[src/rtl/aes_round_ctrl.sv]
// Round sequencer for an iterative AES-128 encryptor: owns the state register and round
// counter, steps an external round datapath and key store, and hands off the ciphertext.
module aes_round_ctrl #(
    parameter int BYTE   = 8,
    parameter int LENGTH = 128,
    parameter int ROUNDS = 10
) (
    input  logic              clk,
    input  logic              rst_n,
    input  logic              flush,
    input  logic              in_valid,
    output logic              in_ready,
    input  logic [LENGTH-1:0] in_data,
    output logic [3:0]        rk_idx,
    input  logic [LENGTH-1:0] rk,
    output logic [LENGTH-1:0] dp_state,
    output logic              dp_last,
    input  logic [LENGTH-1:0] dp_result,
    output logic              out_valid,
    input  logic              out_ready,
    output logic [LENGTH-1:0] out_data,
    output logic              busy
);

    localparam int          NBYTES     = LENGTH / BYTE;
    localparam logic [3:0]  LAST_ROUND = 4'(ROUNDS);

    typedef enum logic [1:0] {IDLE, RUN, DONE} state_e;

    state_e              fsm_q, fsm_d;
    logic [3:0]          round_q, round_d;
    logic [LENGTH-1:0]   state_q, state_d;
    logic [LENGTH-1:0]   init_blk;

    // Initial AddRoundKey with round key 0, applied as the plaintext is captured.
    for (genvar gb = 0; gb < NBYTES; gb++) begin : g_init_ark
        assign init_blk[gb*BYTE +: BYTE] = in_data[gb*BYTE +: BYTE] ^ rk[gb*BYTE +: BYTE];
    end

    always_ff @(posedge clk or negedge rst_n) begin
        if (!rst_n) begin
            fsm_q   <= IDLE;
            round_q <= 4'd0;
            state_q <= '0;
        end else begin
            fsm_q   <= fsm_d;
            round_q <= round_d;
            state_q <= state_d;
        end
    end

    always_comb begin
        fsm_d   = fsm_q;
        round_d = round_q;
        state_d = state_q;
        case (fsm_q)
            IDLE: begin
                if (in_valid) begin
                    state_d = init_blk;
                    round_d = 4'd1;
                    fsm_d   = RUN;
                end
            end
            RUN: begin
                state_d = dp_result;
                if (round_q == LAST_ROUND) fsm_d = DONE;
                else                       round_d = round_q + 4'd1;
            end
            DONE: begin
                if (out_ready) begin
                    fsm_d   = IDLE;
                    round_d = 4'd0;
                end
            end
            default: fsm_d = IDLE;
        endcase
        // Abort wins over accept, round step and hand-off alike.
        if (flush) begin
            fsm_d   = IDLE;
            round_d = 4'd0;
            state_d = '0;
        end
    end

    always_comb begin
        rk_idx = 4'd0;
        case (fsm_q)
            RUN:     rk_idx = round_q;
            DONE:    rk_idx = LAST_ROUND;
            default: rk_idx = 4'd0;
        endcase
    end

    assign in_ready  = (fsm_q == IDLE);
    assign busy      = (fsm_q != IDLE);
    assign out_valid = (fsm_q == DONE);
    assign dp_last   = (fsm_q == RUN) && (round_q == LAST_ROUND);
    assign dp_state  = state_q;
    assign out_data  = state_q;

endmodule

[config.mk]
export PLATFORM = ihp-sg13g2
export DESIGN_NAME = aes_round_ctrl
export DESIGN_NICKNAME = d
export VERILOG_FILES = /design/src/rtl/aes_round_ctrl.sv
export SDC_FILE = /design/constraint.sdc
export NUM_CORES = 1
export LEC_CHECK = 0
export BUFFER_PORTS_ARGS = -buffer_cell sg13g2_buf_2
export CAP_MARGIN = 5
export CORE_ASPECT_RATIO = 1.5
export CORE_UTILIZATION = 40
export CTS_CLUSTER_DIAMETER = 120
export CTS_CLUSTER_SIZE = 6
export DETAILED_ROUTE_END_ITERATION = 7
export GPL_ROUTABILITY_DRIVEN = 0
export PLACE_DENSITY = 0.87
export RECOVER_POWER = 50
export SLEW_MARGIN = 20
export SYNTH_ARGS = -nofsm -noshare
export SYNTH_HDL_FRONTEND = slang
export SYNTH_SLANG_ARGS = --single-unit
[constraint.sdc]
create_clock -name clk -period 1.1 [get_ports clk]
set_input_delay 0.055 -clock clk [delete_from_list [all_inputs] [get_ports clk]]
set_output_delay 0.055 -clock clk [all_outputs]
set_load 0.005 [all_outputs]
==> results.yml <==
global_routing:
  grt_overflow: 0
  grt_max_degree: 17
  grt_pass1_wl_um: 108100
  gr-usage-all-layers: 0.1786
  grt_antenna_before_repair: 0
  grt_pass1_vias: 12390
timing:
  drv_slew: 0
  layout_min_cycle_time_ns: 1.238
  slew-limit-headroom: 0.9000
  setup_violations: 89
  fin_crit_sh: 1.125
  rsz0062_at_grt: "yes"
  drv_fanout: 1
  finalHoldViolCount: 3
  clock_skew_ns: 0.007426
  finalWorstSetupSlack_ns: -0.1378
  tightest_slew_ns: 0.2508
  fmax_ghz: 0.8079
  holdWs_ns: -0.01301
floorplan:
  core_um2: 39370
  rows: 64
  design.portCount: 653
  initial_utilization: 0.4052
  tap_cells: 0
  die_w_um: 198.0
  fp.dieH_um: 279.6
  die-area_um2: 55370
flow_run:
  cap_violations: 0
critical_path:
  cp_max_fo: 8
  worst_setup_path_start_kind: "flop"
  worst-setup-path-type: "reg2reg"
  crit_path_end_kind: "flop"
  critical_path_arrival_ns: 1.47
  cp.required_ns: 1.33
route:
  num_vias: 13190
  routed_via_density: 6.459
  drc: 0
  drt_wl_total_um: 82460
  drtPass1Iterations: 5
  routed-wl-metal4_um: 11910
  wl_metal2_um: 37520
  wl_per_cell_um: 40.38
  metal3_length_um: 32700
  ant_nets: 0
  drtIter0Drc: 1639
placement:
  placed_cell_area_um2: 21200
  io_buffer_count: 652
  dpl.cell_count: 1617
  post-dp-hpwl_um: 45350
clocking:
  root_buffer: "buf_8"
  cts.clk_slew.worst_paths_ns: 0.03
  cts.sinks: 134
  cts.htree.levels: 5
  cts_buffers: 49
  clockBufferDepth: 3
  clkLatencyLatePin_ns: 0.38
  tritoncts: "built"
logic_synthesis:
  ys_warn_count: 1
  seq_area_frac_synth: 0.4116
  synth_fp_nets: 1396
  syn_area_um2: 15950
  synthCells: 1007
  yosys.cell_types.count: 29
  ys_ff_latch: 134
  syn_area_per_cell_um2: 15.84
finish:
  layout_common_cells: "614 x buf_2, 346 x dlygate4sd3_1, 259 x o21ai_1"
  register_area_um2: 6568
  drive_gt1_frac: 0.4138
  final_area_um2: 28840
  antennaDiodeCount: 0
  syn_to_final_growth_pct: 80.79
  fill_cells: 1399
  fin_util: 0.7325
  finalNonFillerCells: 2042
  multi_input_area_um2: 6820
  final_common_cell: "buf_2"
  fin_nets: 2427
power:
  finalPower_uw: 17830
  cellLeakagePower_uw: 1.059
  p_per_area_nw_per_um2: 618.4
  vdd_drop_max_uv: 6286
hold_path:
  min_path_type: "in2reg"
status:
  outcome: "complete, but fails checks"
  violations: "negative hold slack, max-fanout violations, negative setup slack"
==> flip-flops by register name, indices dropped and copies added, names as in the netlist <==
register / count
dp_state: 128
round_q: 4
fsm_q: 2
==> synth_stat cells <==
master	instances	area (µm²)
nand3_1	1	9.072
nor3_2	1	16.33
nor4_2	1	21.77
buf_1	135	979.8
nand2b_1	2	18.14
buf_2	10	90.72
buf_8	7	165.1
o21ai_1	259	2350
a21oi_2	1	14.52
and2_1	3	27.22
xnor2_1	2	29.03
inv_1	4	21.77
nor4_1	2	21.77
or2_2	1	10.89
nor2b_2	2	25.40
nor2_1	131	950.7
or2_1	3	27.22
dfrbpq_1	134	6564
mux2_1	1	18.14
buf_16	25	1134
buf_4	12	174.2
a21o_1	2	25.40
nor2b_1	2	18.14
nand2_2	100	1089
xor2_1	129	1872
inv_2	1	7.258
nand2_1	33	239.5
a22oi_1	1	10.85
a21oi_1	2	18.14
==> worst max-delay path: stages (launching register included) <==
cell and delay [ns]:
dfrbpq_2 0.20, buf_8 0.08, or2_1 0.12, nor2b_2 0.08
buf_8 0.12, buf_1 0.10, buf_8 0.09, buf_1 0.09
o21ai_1 0.08, o21ai_1 0.13
==> what timing repair did <==
item,CTS,global route
setup buffers,5,20
hold endpoints to repair,135,7
endpoints found under the setup margin,5,129
gates resized for setup,15,55
pin swaps,2,30
hold buffers,337,9
==> path summary, 6_finish.rpt <==
| path | startpoint | to | slack, ns | depth (start not counted) |
|---|---|---|---|---|
| max | fsm_q[1]$_DFFE_PN0P_ | dp_state[82]$_DFFE_PN0P_ | -0.14 | 9 |
| min | in_data[95] | dp_state[95]$_DFFE_PN0P_ | -0.01 | 4 |
| max reg2reg | fsm_q[1]$_DFFE_PN0P_ | dp_state[82]$_DFFE_PN0P_ | -0.14 | 9 |
| min reg2reg | dp_state[105]$_DFFE_PN0P_ | dp_state[105]$_DFFE_PN0P_ | 0.30 | 2 |
| max in group asynchronous | rst_n | dp_state[33]$_DFFE_PN0P_ | -0.05 | 5 |
| min in group asynchronous | rst_n | dp_state[4]$_DFFE_PN0P_ | 0.39 | 2 |
==> logic make-up (layout without fill, tap and decap cells) <==
group / count (synthesis) / in the layout / synth area share
AO/OA/AOI/OAI: 265 / 265 / 0.1516
XOR/XNOR: 131 / 131 / 0.1192
buffers and inverters: 194 / 1229 / 0.1613
flip-flops: 134 / 134 / 0.4116
multiplexers: 1 / 1 / 0.001138
AND/OR/NAND/NOR: 282 / 282 / 0.1552
==> through the flow <==
stage | TNS, ns | setup WS (ns)
4_1_cts | -1.311 | -0.08804
3_5_place_dp | 0 | 0.004413
2_1_floorplan | 0 | 0.1167
5_1_grt | -8.580 | -0.1869
3_3_place_gp | 0 | 0.05298
6_report | -3.858 | -0.1378
==> layout make-up <==
cell class / instances / share of cell area
Inverter: 5 / 0.001007
Multi-Input combinational cell: 679 / 0.2365
Clock buffer: 49 / 0.05216
Clock inverter: 6 / 0.001133
Sequential cell: 134 / 0.2278
Timing Repair Buffer: 1169 / 0.4814
==> layer usage <==
layer / vias to the layer above / track usage / share of wire
Metal4: 49 / 0.04689 / 0.14
Metal3: 1370 / 0.2516 / 0.40
Metal1: 5347 / - / -
Metal5: - / 0 / 0.0040
Metal2: 6424 / 0.4416 / 0.45
==> report_power, final <==
part | switching, µW | internal, µW
logic | 1680 | 2280
registers | 366 | 7130
clock network | 2030 | 4330
total | 4080 | 13700
(Power assumes the default switching activity.)
